**config.mk**
```make
export PLATFORM = asap7
export DESIGN_NAME = alu_md
export DESIGN_NICKNAME = d
export VERILOG_FILES = /design/src/rtl/alu_md.sv
export SDC_FILE = /design/constraint.sdc
export NUM_CORES = 1
export LEC_CHECK = 0
export ABC_AREA = 1
export BUFFER_PORTS_ARGS = -buffer_cell BUFx2_ASAP7_75t_R
export CAP_MARGIN = 20
export CORE_MARGIN = 0.5
export CORE_UTILIZATION = 47
export CORNER = BC
export DETAILED_ROUTE_END_ITERATION = 6
export PLACE_DENSITY = 0.75
export SYNTH_ARGS = -nofsm -noshare
export SYNTH_HDL_FRONTEND = slang
export SYNTH_SLANG_ARGS = --single-unit
export TNS_END_PERCENT = 10
```
**constraint.sdc**
```tcl
# times in ps, capacitances in fF
create_clock -name clk -period 440 [get_ports clk]
set_clock_uncertainty 10 [all_clocks]
set_input_delay 22 -clock clk [delete_from_list [all_inputs] [get_ports clk]]
set_output_delay 22 -clock clk [all_outputs]
set_load 1 [all_outputs]
```
**src/rtl/alu_md.sv**
```systemverilog
// alu_md -- EX-stage ALU with an iterative multiply/divide unit.
//
// Purpose:
//   Combinational ALU (add, sub, and, or, nor, xor, slt, HI/LO read) plus a
//   multi-cycle unit that fills the HI/LO result registers. The multiply is
//   shift-add. The divide is restoring shift-subtract. Each takes WIDTH
//   cycles. Signed operations run on operand magnitudes, and the unit fixes
//   the result signs in the final step.
//
// Optional feature:
//   ALU_MD_DIV_EN -- when defined, the divide codes 1010 (div) and 1011 (divu)
//   are built. When undefined there is no divider logic, and start with those
//   codes is ignored.
//
// Ports:
//   clk    in   rising-edge clock
//   reset  in   synchronous, active-high
//   ctl    in   [3:0] operation select
//   a, b   in   [WIDTH-1:0] operands
//   start  in   launch the multiply/divide selected by ctl
//   out    out  [WIDTH-1:0] combinational result
//   z      out  out == 0
//   busy   out  multiply/divide in progress
//   done   out  one-cycle pulse, HI/LO just updated
//   hi, lo out  [WIDTH-1:0] result registers
//
// Handshake:
//   start is sampled only when the unit is not running (IDLE or DONE) and
//   ctl holds an enabled multi-cycle code. On that edge a, b and the op are
//   latched. busy is high for exactly WIDTH cycles. done then pulses for one
//   cycle, and during that cycle hi/lo already hold the result. A start in
//   the done cycle is accepted. A start while busy is dropped.

module alu_md #(
  parameter int WIDTH = 32
) (
  input  logic             clk,
  input  logic             reset,
  input  logic [3:0]       ctl,
  input  logic [WIDTH-1:0] a,
  input  logic [WIDTH-1:0] b,
  input  logic             start,
  output logic [WIDTH-1:0] out,
  output logic             z,
  output logic             busy,
  output logic             done,
  output logic [WIDTH-1:0] hi,
  output logic [WIDTH-1:0] lo
);

  localparam int            CW   = $clog2(WIDTH);
  localparam logic [CW-1:0] LAST = CW'(WIDTH - 1);
  localparam logic [WIDTH-1:0] ONE = WIDTH'(1);

  typedef enum logic [1:0] {
    S_IDLE = 2'd0,
    S_RUN  = 2'd1,
    S_DONE = 2'd2
  } state_e;

  state_e state_q, state_d;

  // acc: mult upper partial product / div partial remainder
  // q  : mult multiplier shifting out, product low half shifting in /
  //      div dividend shifting out, quotient bits shifting in
  // m  : multiplicand / divisor magnitude
  logic [WIDTH-1:0] acc_q, acc_d;
  logic [WIDTH-1:0] q_q, q_d;
  logic [WIDTH-1:0] m_q, m_d;
  logic [WIDTH-1:0] hi_q, hi_d;
  logic [WIDTH-1:0] lo_q, lo_d;
  logic [CW-1:0]    cnt_q, cnt_d;
  logic             sgn_q, sgn_d;    // negate product / quotient at the end
`ifdef ALU_MD_DIV_EN
  logic             div_q, div_d;    // current op is a divide
  logic             rneg_q, rneg_d;  // remainder takes the negative dividend sign
`endif

  // ---------------------------------------------------------------- decode
  logic             is_mul, is_div_code, accept, sgn_op;
  logic [WIDTH-1:0] a_mag, b_mag;

  assign is_mul = (ctl == 4'b1000) || (ctl == 4'b1001);
`ifdef ALU_MD_DIV_EN
  assign is_div_code = (ctl == 4'b1010) || (ctl == 4'b1011);
`else
  assign is_div_code = 1'b0;
`endif
  assign accept = start && (state_q != S_RUN) && (is_mul || is_div_code);
  // 1000 (mult) and 1010 (div) are the signed codes.
  assign sgn_op = ~ctl[0];
  // The magnitude of MIN is 2^(WIDTH-1), which still fits as unsigned.
  assign a_mag  = (sgn_op && a[WIDTH-1]) ? -a : a;
  assign b_mag  = (sgn_op && b[WIDTH-1]) ? -b : b;

  // ------------------------------------------------------------ datapath step
  logic [WIDTH:0]     mul_sum;
  logic [WIDTH-1:0]   acc_step, q_step;
  logic [2*WIDTH-1:0] prod;

  assign mul_sum = {1'b0, acc_q} + (q_q[0] ? {1'b0, m_q} : '0);

`ifdef ALU_MD_DIV_EN
  logic [WIDTH:0] rem_sh, trial;
  assign rem_sh = {acc_q, q_q[WIDTH-1]};
  // Bit WIDTH of trial is set exactly when the shifted remainder is below the
  // divisor. A zero divisor never restores, which yields an all-ones quotient
  // and a remainder equal to the dividend.
  assign trial  = rem_sh - {1'b0, m_q};

  always_comb begin
    if (div_q) begin
      if (trial[WIDTH]) begin
        acc_step = rem_sh[WIDTH-1:0];
        q_step   = {q_q[WIDTH-2:0], 1'b0};
      end else begin
        acc_step = trial[WIDTH-1:0];
        q_step   = {q_q[WIDTH-2:0], 1'b1};
      end
    end else begin
      acc_step = mul_sum[WIDTH:1];
      q_step   = {mul_sum[0], q_q[WIDTH-1:1]};
    end
  end
`else
  assign acc_step = mul_sum[WIDTH:1];
  assign q_step   = {mul_sum[0], q_q[WIDTH-1:1]};
`endif

  assign prod = sgn_q ? -{acc_step, q_step} : {acc_step, q_step};

  // ---------------------------------------------------- FSM next state / data
  always_comb begin
    state_d = state_q;
    acc_d   = acc_q;
    q_d     = q_q;
    m_d     = m_q;
    hi_d    = hi_q;
    lo_d    = lo_q;
    cnt_d   = cnt_q;
    sgn_d   = sgn_q;
`ifdef ALU_MD_DIV_EN
    div_d   = div_q;
    rneg_d  = rneg_q;
`endif

    case (state_q)
      S_RUN: begin
        acc_d = acc_step;
        q_d   = q_step;
        cnt_d = cnt_q + CW'(1);
        if (cnt_q == LAST) begin
          state_d = S_DONE;
          hi_d    = prod[2*WIDTH-1:WIDTH];
          lo_d    = prod[WIDTH-1:0];
`ifdef ALU_MD_DIV_EN
          if (div_q) begin
            lo_d = sgn_q  ? -q_step   : q_step;
            hi_d = rneg_q ? -acc_step : acc_step;
          end
`endif
        end
      end
      S_DONE:  state_d = S_IDLE;
      default: state_d = state_q;
    endcase

    if (accept) begin
      state_d = S_RUN;
      acc_d   = '0;
      q_d     = a_mag;
      m_d     = b_mag;
      cnt_d   = '0;
      // A zero divisor keeps the quotient at all ones whatever the signs.
      // For a multiply by zero, negating a zero product changes nothing.
      sgn_d   = sgn_op && (a[WIDTH-1] ^ b[WIDTH-1]) && (b != '0);
`ifdef ALU_MD_DIV_EN
      div_d   = is_div_code;
      rneg_d  = sgn_op && a[WIDTH-1];
`endif
    end
  end

  always_ff @(posedge clk) begin
    if (reset) begin
      state_q <= S_IDLE;
      acc_q   <= '0;
      q_q     <= '0;
      m_q     <= '0;
      hi_q    <= '0;
      lo_q    <= '0;
      cnt_q   <= '0;
      sgn_q   <= 1'b0;
`ifdef ALU_MD_DIV_EN
      div_q   <= 1'b0;
      rneg_q  <= 1'b0;
`endif
    end else begin
      state_q <= state_d;
      acc_q   <= acc_d;
      q_q     <= q_d;
      m_q     <= m_d;
      hi_q    <= hi_d;
      lo_q    <= lo_d;
      cnt_q   <= cnt_d;
      sgn_q   <= sgn_d;
`ifdef ALU_MD_DIV_EN
      div_q   <= div_d;
      rneg_q  <= rneg_d;
`endif
    end
  end

  assign busy = (state_q == S_RUN);
  assign done = (state_q == S_DONE);
  assign hi   = hi_q;
  assign lo   = lo_q;

  // ------------------------------------------------------- combinational ALU
  logic [WIDTH-1:0] diff;
  logic             slt_bit;

  assign diff    = a + ~b + ONE;
  // Signed overflow occurs when the operand signs differ and the difference
  // sign differs from a. In that case the difference sign is inverted.
  assign slt_bit = diff[WIDTH-1] ^ ((a[WIDTH-1] ^ b[WIDTH-1]) & (diff[WIDTH-1] ^ a[WIDTH-1]));

  always_comb begin
    case (ctl)
      4'b0010: out = a + b;
      4'b0110: out = diff;
      4'b0000: out = a & b;
      4'b0001: out = a | b;
      4'b1100: out = ~(a | b);
      4'b1101: out = a ^ b;
      4'b0111: out = {{(WIDTH-1){1'b0}}, slt_bit};
      4'b0011: out = hi_q;
      4'b0100: out = lo_q;
      default: out = '0;
    endcase
  end

  assign z = (out == '0);

endmodule
```
== Yosys cells after proc, flatten, opt, wreduce, memory -nomap -nowiden ==
Cells that the tools add are included.

* Output and inout bits: 99
* Bits in registers: 168
* Input port bits: 71

* Bitwise logic cells: 10
* Add/sub/neg operators: 8
* Eq/ne operators: 16
* Reduce and logical (&&, ||, !) cells: 17
* Mux-type cells: 10

{| class="wikitable"
|+ Operator list
! cell !! count
|-
| $pmux W32 S9 || 1
|-
| $mux W32 || 5
|-
| $add A32 B32 Y32 || 2
|-
| $mux W64 || 1
|-
| $neg A32 Y32 || 2
|-
| $neg A64 Y64 || 1
|-
| $not A32 Y32 || 2
|-
| $add A32 B32 Y33 || 1
|-
| $add A32 B1 Y32 const B || 1
|-
| $and A32 B32 Y32 || 1
|-
| $logic_not A32 Y1 || 1
|-
| $or A32 B32 Y32 || 1
|-
| $reduce_bool A32 Y1 || 1
|-
| $xor A32 B32 Y32 || 1
|-
| $eq A4 B4 Y1 const B || 4
|-
| $eq A4 B3 Y1 const B || 3
|-
| $eq A4 B2 Y1 const B || 2
|-
| $logic_and A1 B1 Y1 || 6
|-
| $reduce_and A2 Y1 || 3
|-
| $add A5 B1 Y5 const B || 1
|-
| $eq A5 B5 Y1 const B || 1
|-
| $eq A4 B1 Y1 const B || 1
|-
| $logic_not A4 Y1 || 1
|-
| $ne A2 B1 Y1 const B || 2
|-
| 13 further kinds || 16
|}

== Longest topological paths before layout ==
Gate-level depths: netlist (run 1).

* Depth after elaboration: 8
* Gate-level depth with buffers: 22
* Mapped depth without buffers: 20

== Worst setup path after synthesis (run 1) ==
Ideal clock, no wire load.

* Path type: reg-to-reg
* Start point: register q_q[0]
* End point: register hi_q[22], in the netlist hi[22]
* Cell stages (with the launch flop): 22
* Arrival: 365.7 ps
* Data required time: 414.9 ps
* Setup slack: 49.2 ps
* Cell sequence: DFFHQNx1 -> BUFx6f -> BUFx12f -> NOR2x1 -> NAND2x1 -> INVx1 -> FAx1 -> INVx1 -> NAND3x1 -> OAI21x1 -> NAND2x1 -> NAND2x1 -> XOR2x2 -> NOR2x1 -> NAND2x2 -> NOR2x2 -> NAND2x2 -> NOR2x2 -> NAND2x2 -> OAI21x1 -> XOR2x2 -> OA21x2

* Cells in the longest elaborated chain, start to end: 4

{| class="wikitable"
|+ RTL lines
! what !! line !! text
|-
| from (decl) || 68 || <nowiki>logic [WIDTH-1:0] q_q, q_d;</nowiki>
|-
| from (signal assigned) || 201 || <nowiki>q_q <= q_d;</nowiki>
|-
| $mux W32 (*) || 101 || <nowiki>assign mul_sum = {1'b0, acc_q} + (q_q[0] ? {1'b0, m_q} : '0);</nowiki>
|-
| $add A32 B32 Y33 (*) || 101 ||
|-
| $neg A64 Y64 || 130 || <nowiki>assign prod = sgn_q ? -{acc_step, q_step} : {acc_step, q_step};</nowiki>
|-
| $mux W64 (*) || 130 ||
|-
| to (signal assigned) || 203 || <nowiki>hi_q <= hi_d;</nowiki>
|-
| to (decl) || 70 || <nowiki>logic [WIDTH-1:0] hi_q, hi_d;</nowiki>
|}

Every way passes the cells marked *; elsewhere a longest branch is shown, timed or not.
A chain may end at the register's enable or synchronous reset.

== Worst setup path after layout (run 1) ==
* Start point: register q_q[0]
* End point: register hi_q[26], in the netlist hi[26]

Same word-level chain as after synthesis.

==> results of run 1 <==
[sequential cells by signal, indices dropped and copies added, names as in the netlist]
signal,cells
lo,32
sgn_q,1
hi,32
q_q,32
state_q,2
cnt_q,5
m_q,32
acc_q,32
[worst max-delay path: stages, from the launching register on]
cell and delay, ps:
DFFHQNx1 56, NOR2x1 19, NAND2x1 15, INVx1 10
FAx1 24, INVx1 18, NAND3x1 16, OAI21x1 22
AOI21x1 21, XOR2x2 36, AND2x4 18, NAND2x2 9
NOR2x2 12, NAND2x2 10, NOR2x2 11, NAND2x2 8
OAI21x1 26, NAND2x1 19, XOR2x1 21, AOI21x1 10
[stage by stage]
| stage | hold slack (ps) | worst slack (ps) | area [um2] | util, % |
|---|---|---|---|---|
| finish | 0.2067 | 23.95 | 335.8 | 51.91 |
| global route | 0.2557 | 7.028 | 335.8 | 51.91 |
| CTS | 0.2165 | 29.55 | 335.7 | 51.90 |
| detailed placement | 30.57 | 32.30 | 320.1 | 49.49 |
| global placement | 28.98 | 34.24 | 320.1 | 49.49 |
| floorplan | 12.24 | 49.24 | 306.6 | - |
[path summary, 6_finish.rpt]
| kind | startpoint | end | cells past startpoint |
|---|---|---|---|
| setup / recovery | q_q[0] | hi[26] | 19 |
| hold / removal | a[2] | q_q[2] | 5 |
| setup reg to reg | q_q[0] | hi[26] | 19 |
| hold reg to reg | hi[31] | hi[31] | 2 |
[where the power goes]
group | total (mW) | switching, mW | leakage, nW | internal, mW
logic | 0.705 | 0.416 | 200 | 0.289
clock network | 0.745 | 0.329 | 7.55 | 0.416
registers | 0.602 | 0.0103 | 27.7 | 0.592
total | 2.05 | 0.756 | 235 | 1.30
[final cells by class]
cell class / instances / area, um2
timing repair buffer: 293 / 22.19
inverter: 484 / 21.26
fill: 3583 / 311.1
multi-input combinational: 2166 / 227.4
clock buffer: 18 / 5.745
tap: 236 / 6.882
clock inverter: 14 / 3.295
sequential: 168 / 48.99
[cells by family after synthesis]
| kind of cell | after synthesis | synth area share, % |
|---|---|---|
| flops | 168 | 15.98 |
| buf+inv | 600 | 9.859 |
| xor+xnor | 194 | 10.16 |
| compound gates | 933 | 32.29 |
| fa+ha+maj | 11 | 0.5422 |
| simple gates | 1028 | 31.17 |
[synthesized netlist by cell type, drive strengths merged]
| library cell | count | area, um2 |
|---|---|---|
| OR2 | 12 | 1.050 |
| BUF | 116 | 8.996 |
| OA21 | 173 | 17.66 |
| OAI21 | 158 | 18.43 |
| AO221 | 17 | 2.479 |
| AOI21 | 206 | 24.03 |
| AND2 | 189 | 16.59 |
| NOR3 | 18 | 3.018 |
| OR4 | 22 | 2.245 |
| AOI221 | 7 | 1.429 |
| XNOR2 | 11 | 1.764 |
| OAI22 | 1 | 0.1458 |
| AO21 | 306 | 26.77 |
| NAND2 | 321 | 28.55 |
| AOI22 | 4 | 0.5832 |
| AND4 | 7 | 0.7144 |
| OR3 | 6 | 0.5249 |
| INV | 484 | 21.23 |
| AO22 | 1 | 0.1312 |
| FA | 3 | 0.6124 |
| AND5 | 4 | 0.4666 |
| AO32 | 33 | 3.849 |
| OR5 | 6 | 0.6998 |
| AOI211 | 6 | 1.050 |
| OA211 | 21 | 2.449 |
| NOR2 | 320 | 28.46 |
| DFFHQN | 168 | 48.99 |
| AND3 | 89 | 7.786 |
| XOR2 | 183 | 29.38 |
| NAND3 | 34 | 5.453 |
| MAJ | 8 | 1.050 |
[per-layer routing]
| metal | track usage, % | share of wire (%) | vias up |
|---|---|---|---|
| M2 | 36.42 | 34 | 13900 |
| M4 | 6.196 | 18 | 261 |
| M3 | 27.93 | 44 | 2125 |
| M6 | 0 | 0.10 | 0 |
| M5 | 3.261 | 3.3 | 7 |
| M1 | - | - | 9918 |
| M7 | 0 | 0 | - |
[what timing repair did]
action / 4_1_cts / 5_1_grt
hold endpoints to repair: 55 / 1
gates resized for setup: 0 / 0
setup buffers: 0 / 0
hold buffers: 90 / 1
==> run metrics, run 1 <==
run status finished, final reports clean; Setup TNS 0 ps; RePlAce Congestion 0.6531; M4 wire len 1593 um; drt first-iter violations 537; commonest non-fill, non-tap cell in the layout INVx1; Worst-Skew Late Latency 69 ps; Layout Nets 3204; Final Hold Vio Count 0; Finished Layout Cells 3379; DRC errors left 0; 1st-pass router iterations 7; Area Overhead vs Synth 9.530%; Worst Max-Slew Pin Slew 169.3 ps; Worst Hold Class in -> reg; setup violators final 0; IO Port Bufs 169; CTS Buffer Depth 2; dpl hpwl 7213 um; Initial Util 47.39%; library cells used by synthesis 41; largest net degree at the start of global routing 68; post-route minimum period 416.0 ps; Clock Root Buffer BUFx8; Syn Area/Cell 0.1045 um2; Inserted Clock Buffers 17; register area share after synthesis 15.98%; first-pass GRT wire length 13030 um; CTS tree done; total gr overflow 0; drt wl/cell 2.639 um; Syn Inst Count 2934; post-synthesis register bit count 168; worst setup path class reg -> reg; Synth Net Count 3008; Antenna Cells 0; vias 26210; Placement Rows 94; Global Route Usage Sum 15.06%; # IOs 170; slew margin rel. 47.09%; crit path max fanout 6; synth warn 1; share of post-route cells with drive strength above 1 30.03%; H-tree levels 4; Max Fclk 2.404 GHz; TritonCTS Sinks 168; crit path capture type register; total power 2.053 mW; die height 26.54 um; Core Region 646.9 um2; Die Span X 26.54 um; Worst VDD drop 5.159 mV; number of global-route vias before repair 22780; Setup crit start kind register; crit path DAT 454 ps; Die ar. 704.3 um2; M2 wire length 3053 um; critical path required time 478 ps; via density per instance 7.758; most frequent cells in the layout INVx1 (479), NAND2x1 (313), NOR2x1 (311); cell count after placement 3256; crit share post-route 94.56%; Clock transition at path regs 14 ps; Mapped Area 306.6 um2; # Max-Cap Violations 0; remaining antenna violation count 0; max-slew violations 0; Pleak 235.0 nW; Pwr Density 6114 nW/um2; unrepaired setup endpoints after global routing false; M3 Wirelength 3964 um; DRT Wirelength 8916 um; flop2flop setup slack 24 ps
(Power assumes the default switching activity.)
==> inputs of run 2 (changes only) <==
- PLACE_DENSITY: 0.75 -> 0.67
- clock period: 440 -> 510 ps (I/O delays scaled with it)
==> run 2 against run 1 <==
Maximum frequency decreased by 5.0%. Combinational power down 14%. Cell area decreased by 0.89%. Flip-flop and latch count stayed put. Wire length is 1.8% lower.
==> run metrics, run 2 (synthesized netlist as in run 1, its figures left out) <==
run status finished, final reports clean; 1st-pass router iterations 4; total gr overflow 0; CTS Buffer Depth 2; Worst Hold Class in -> reg; R2R depth 19; Worst-Skew Late Latency 64 ps; Setup crit start kind register; hold_sp b[15]; Pleak 232.3 nW; vias 26120; drt wl/cell 2.615 um; buffer and inverter count on the worst path 3; remaining antenna violation count 0; Slowest-stage cell, CP DFFHQNx1; crit path max fanout 15; CP max stage delay 70 ps; largest net degree at the start of global routing 68; placed instance area 318.8 um2; first-pass GRT wire length 12880 um; RePlAce Congestion 0.6398; Layout Nets 3174; DRC errors left 0; Initial Util 47.39%; setup violators final 0; Antenna Cells 0; most frequent cells in the layout INVx1 (479), NAND2x1 (313), NOR2x1 (311); number of global-route vias before repair 23310; hold endpoint m_q[15]; Worst Max-Slew Pin Slew 211.3 ps; Reg2Reg Capture Point hi[26]; Die Span X 26.54 um; Min-Delay Path Depth 4; flop2flop setup slack 72 ps; Core Region 646.9 um2; crit share post-route 85.89%; cell count after placement 3243; Clock Root Buffer BUFx8; cell mode on critical path NAND2x1; crit path DAT 472 ps; post-route minimum period 438.0 ps; via density per instance 7.801; share of post-route cells with drive strength above 1 29.36%; # Max-Cap Violations 0; max-slew violations 0; largest delay contributor family on the critical path simple AND/OR/NAND/NOR gates; crit-path cells BUFx6f -> NOR2x1 -> XOR2x2 -> NAND2x1 -> NOR2x2 -> NAND2x1 -> INVx1 -> NAND2x1 -> NAND2x1 -> XOR2x2 -> INVx1 -> NOR2x1 -> NAND2x1 -> NOR2x2 -> NAND2x2 -> OAI21x1 -> NAND2x1 -> XOR2x1 -> AOI21x1; Die ar. 704.3 um2; Area Overhead vs Synth 8.551%; dpl hpwl 7111 um; total power 1.757 mW; Global Route Usage Sum 14.72%; IO Port Bufs 169; CTS tree done; Placement Rows 94; H-tree levels 4; commonest non-fill, non-tap cell in the layout INVx1; Max Fclk 2.283 GHz; DRT Wirelength 8759 um; drt first-iter violations 431; Setup TNS 0 ps; unrepaired setup endpoints after global routing false; post-route cell area 332.8 um2; Finished Layout Cells 3349; TritonCTS Sinks 168; Final Hold Vio Count 0; post-layout util 51.44%; R2R Path Start q_q[0]; critical path required time 544 ps; die height 26.54 um; # IOs 170; Pwr Density 5279 nW/um2; Worst VDD drop 4.003 mV; Inserted Clock Buffers 17; crit path capture type register; worst setup path class reg -> reg; Clock transition at path regs 12 ps; slew margin rel. 33.97%
[run 2: what timing repair did]
item | in CTS | in global routing
setup endpoints to repair | 0 | 0
hold buffers | 73 | 1
setup buffers | 0 | 0
resized for setup | 0 | 0
hold endpoints to repair | 42 | 1
[run 2: power breakdown]
part | switching, mW | leakage, nW | internal, mW
Combinational | 0.357 | 197 | 0.246
Clock | 0.259 | 7.48 | 0.374
Sequential | 0.00935 | 27.7 | 0.511
Total | 0.626 | 232 | 1.13
[run 2: how the worst max path moves through the flow]
stage / depth (start not counted) / slack [ps] / startpoint / end
finish: 19 / 72 / q_q[0] / hi[26]
global route: 19 / 59 / q_q[0] / hi[26]
global placement: 20 / 91 / q_q[0] / hi[26]
detailed placement: 20 / 86 / q_q[0] / hi[26]
floorplan: 21 / 119 / q_q[0] / hi[22]
CTS: 19 / 83 / q_q[0] / hi[26]
[run 2: layout make-up]
cell class / count / area (um2)
multi-input cells: 2166 / 227.4
repair buffers: 263 / 19.64
fillers: 3525 / 314.1
clock inverters: 13 / 2.406
clock buffers: 19 / 6.182
well taps: 236 / 6.882
inverters: 484 / 21.26
flip-flops and latches: 168 / 48.99
[run 2: metrics by stage]
step	hold WS, ps	setup slack, ps
finish	3.057	71.95
global route	0.06867	59.25
CTS	0.03362	83.18
detailed placement	29.38	85.79
global placement	30.57	90.55
floorplan	15.74	119.2
[run 2: layer usage]
| layer | vias up | track usage, % | wire, um | share of wire (%) |
|---|---|---|---|---|
| M7 | - | 0 | 0 | 0 |
| M6 | 0 | 0 | 0 | 0 |
| M5 | 2 | 2.414 | 202 | 2.3 |
| M4 | 223 | 2.407 | 1015 | 12 |
| M3 | 1803 | 32.09 | 4470 | 51 |
| M2 | 14240 | 33.88 | 3069 | 35 |
| M1 | 9861 | - | - | - |
[run 2: worst reg2reg max path: cells and delay by family, from the launching register on]
kind	cells	stage delay [ps]
compound gates	2	33
buf+inv	3	55
xor+xnor	3	85
simple gates	11	166
flops	1	70
==> inputs of run 3 (changes only) <==
- RECOVER_POWER: not set -> 25
==> run 3 against run 2 <==
First-iteration DRC count up 7.4%. Non-clock buffer count unchanged. Hold slack worse by 0.22 ps. Maximum frequency down 0.10%. Sequential share of layout area about the same. Sequential power about the same. Clock-buffer cell count unchanged. Die area unchanged. Critical endpoint unchanged. Largest cell class unchanged.
==> run metrics, run 3 (synthesized netlist as in run 1, its figures left out) <==
run status finished, final reports clean; RePlAce Congestion 0.6398; vias 26050; first-pass GRT wire length 12880 um; commonest non-fill, non-tap cell in the layout INVx1; Layout Nets 3174; dpl hpwl 7111 um; Setup TNS 0 ps; TritonCTS Sinks 168; crit share post-route 85.98%; number of global-route vias before repair 23310; slew margin rel. 26.85%; top layer in use M5; crit path max fanout 15; drt wl/cell 2.616 um; FF/Latch Area 48.99 um2; Finished Layout Cells 3349; setup violators final 0; Placement Rows 94; max-slew violations 0; Max Fclk 2.280 GHz; Global Route Usage Sum 14.72%; final worst-path setup slack 71.49 ps; total gr overflow 0; Core Region 646.9 um2; M4 wire len 1047 um; Worst-Skew Late Latency 65 ps; unrepaired setup endpoints after global routing false; Pleak 232.2 nW; remaining antenna violation count 0; DRC errors left 0; Die ar. 704.3 um2; Worst Hold Class in -> reg; Pwr Density 5277 nW/um2; Inserted Clock Buffers 17; post-route minimum period 438.5 ps; flop2flop setup slack 71 ps; most frequent cells in the layout INVx1 (479), NAND2x1 (313), NOR2x1 (311); CTS Buffer Depth 2; critical path required time 543 ps; H-tree levels 4; fill count 3524; via density per instance 7.777; Final Hold Vio Count 0; M3 Wirelength 4451 um; # IOs 170; hold_sp b[15]; crit path capture type register; Worst Max-Slew Pin Slew 234.1 ps; CTS tree done; crit path DAT 472 ps; CTS-repair resized insts 0; Antenna Cells 0; die height 26.54 um; worst setup path class reg -> reg; Die Span X 26.54 um; Setup crit start kind register; cell count after placement 3243; Reg2Reg Capture Point hi[26]; Min-Delay Path Depth 4; Multi-input gate area 227.4 um2; hold endpoint m_q[15]; worst slack, placed 85.79 ps; post-layout util 51.43%; M2 wire length 3055 um; Clock Root Buffer BUFx8; 1st-pass router iterations 4; Area Overhead vs Synth 8.527%; Clock transition at path regs 12 ps; R2R Path Start q_q[0]; Worst VDD drop 4.006 mV; R2R depth 19; IO Port Bufs 169; share of post-route cells with drive strength above 1 29.36%; # Max-Cap Violations 0; DRT Wirelength 8760 um; largest net degree at the start of global routing 68; Initial Util 47.39%; drt first-iter violations 463
run 3: changes by cell type in the layout (fill, tap and decap cells not counted):
| cell | previous run | this run |
|---|---|---|
| BUFx2 | 243 | 244 |
| BUFx6f | 3 | 2 |
run 3: stage by stage:
stage               hold slack [ps]  power (mW)  instance area (um2)
CTS                         0.03362       1.755                332.7
global placement              30.57       1.117                318.8
floorplan                     15.74       1.028                306.6
global route                0.06867       1.797                332.7
detailed placement            29.38       1.121                318.8
finish                        2.841       1.756                332.7
run 3: worst max-delay path, cell delays in order (launching register included):
cell and delay, ps:
DFFHQNx1 70, BUFx6f 32, NOR2x1 19, XOR2x2 32
NAND2x1 23, NOR2x2 18, NAND2x1 16, INVx1 9
NAND2x1 12, NAND2x1 9, XOR2x2 32, INVx1 11
NOR2x1 9, NAND2x1 10, NOR2x2 11, NAND2x2 8
OAI21x1 23, NAND2x1 18, XOR2x1 21, AOI21x1 9
run 3: layer usage:
metal	GRT usage, %	vias up
M5	2.414	0
M7	0	-
M4	2.407	201
M6	0	0
M2	33.88	14120
M3	32.09	1862
M1	-	9861
run 3: worst max path at each step:
stage                      start  endpoint  depth (start not counted)
final                     q_q[0]    hi[26]                         19
after global routing      q_q[0]    hi[26]                         19
after CTS                 q_q[0]    hi[26]                         19
after detailed placement  q_q[0]    hi[26]                         20
after global placement    q_q[0]    hi[26]                         20
after floorplan           q_q[0]    hi[22]                         21
run 3: final cells by class:
cell class / count / area share [%]
sequential: 168 / 14.72
clock inverter: 13 / 0.7230
inverter: 484 / 6.389
timing repair buffer: 263 / 5.881
multi-input combinational: 2166 / 68.36
clock buffer: 19 / 1.858
tap: 236 / 2.068
run 3: where the power goes:
group          switching (mW)  internal, mW
Clock                   0.258         0.374
Sequential            0.00935         0.511
Combinational           0.357         0.246
Total                   0.625          1.13
run 3: repair_timing:
action                    4_1_cts  5_1_grt
setup buffers                   0        0
hold buffers                   73        1
hold endpoints to repair       42        1
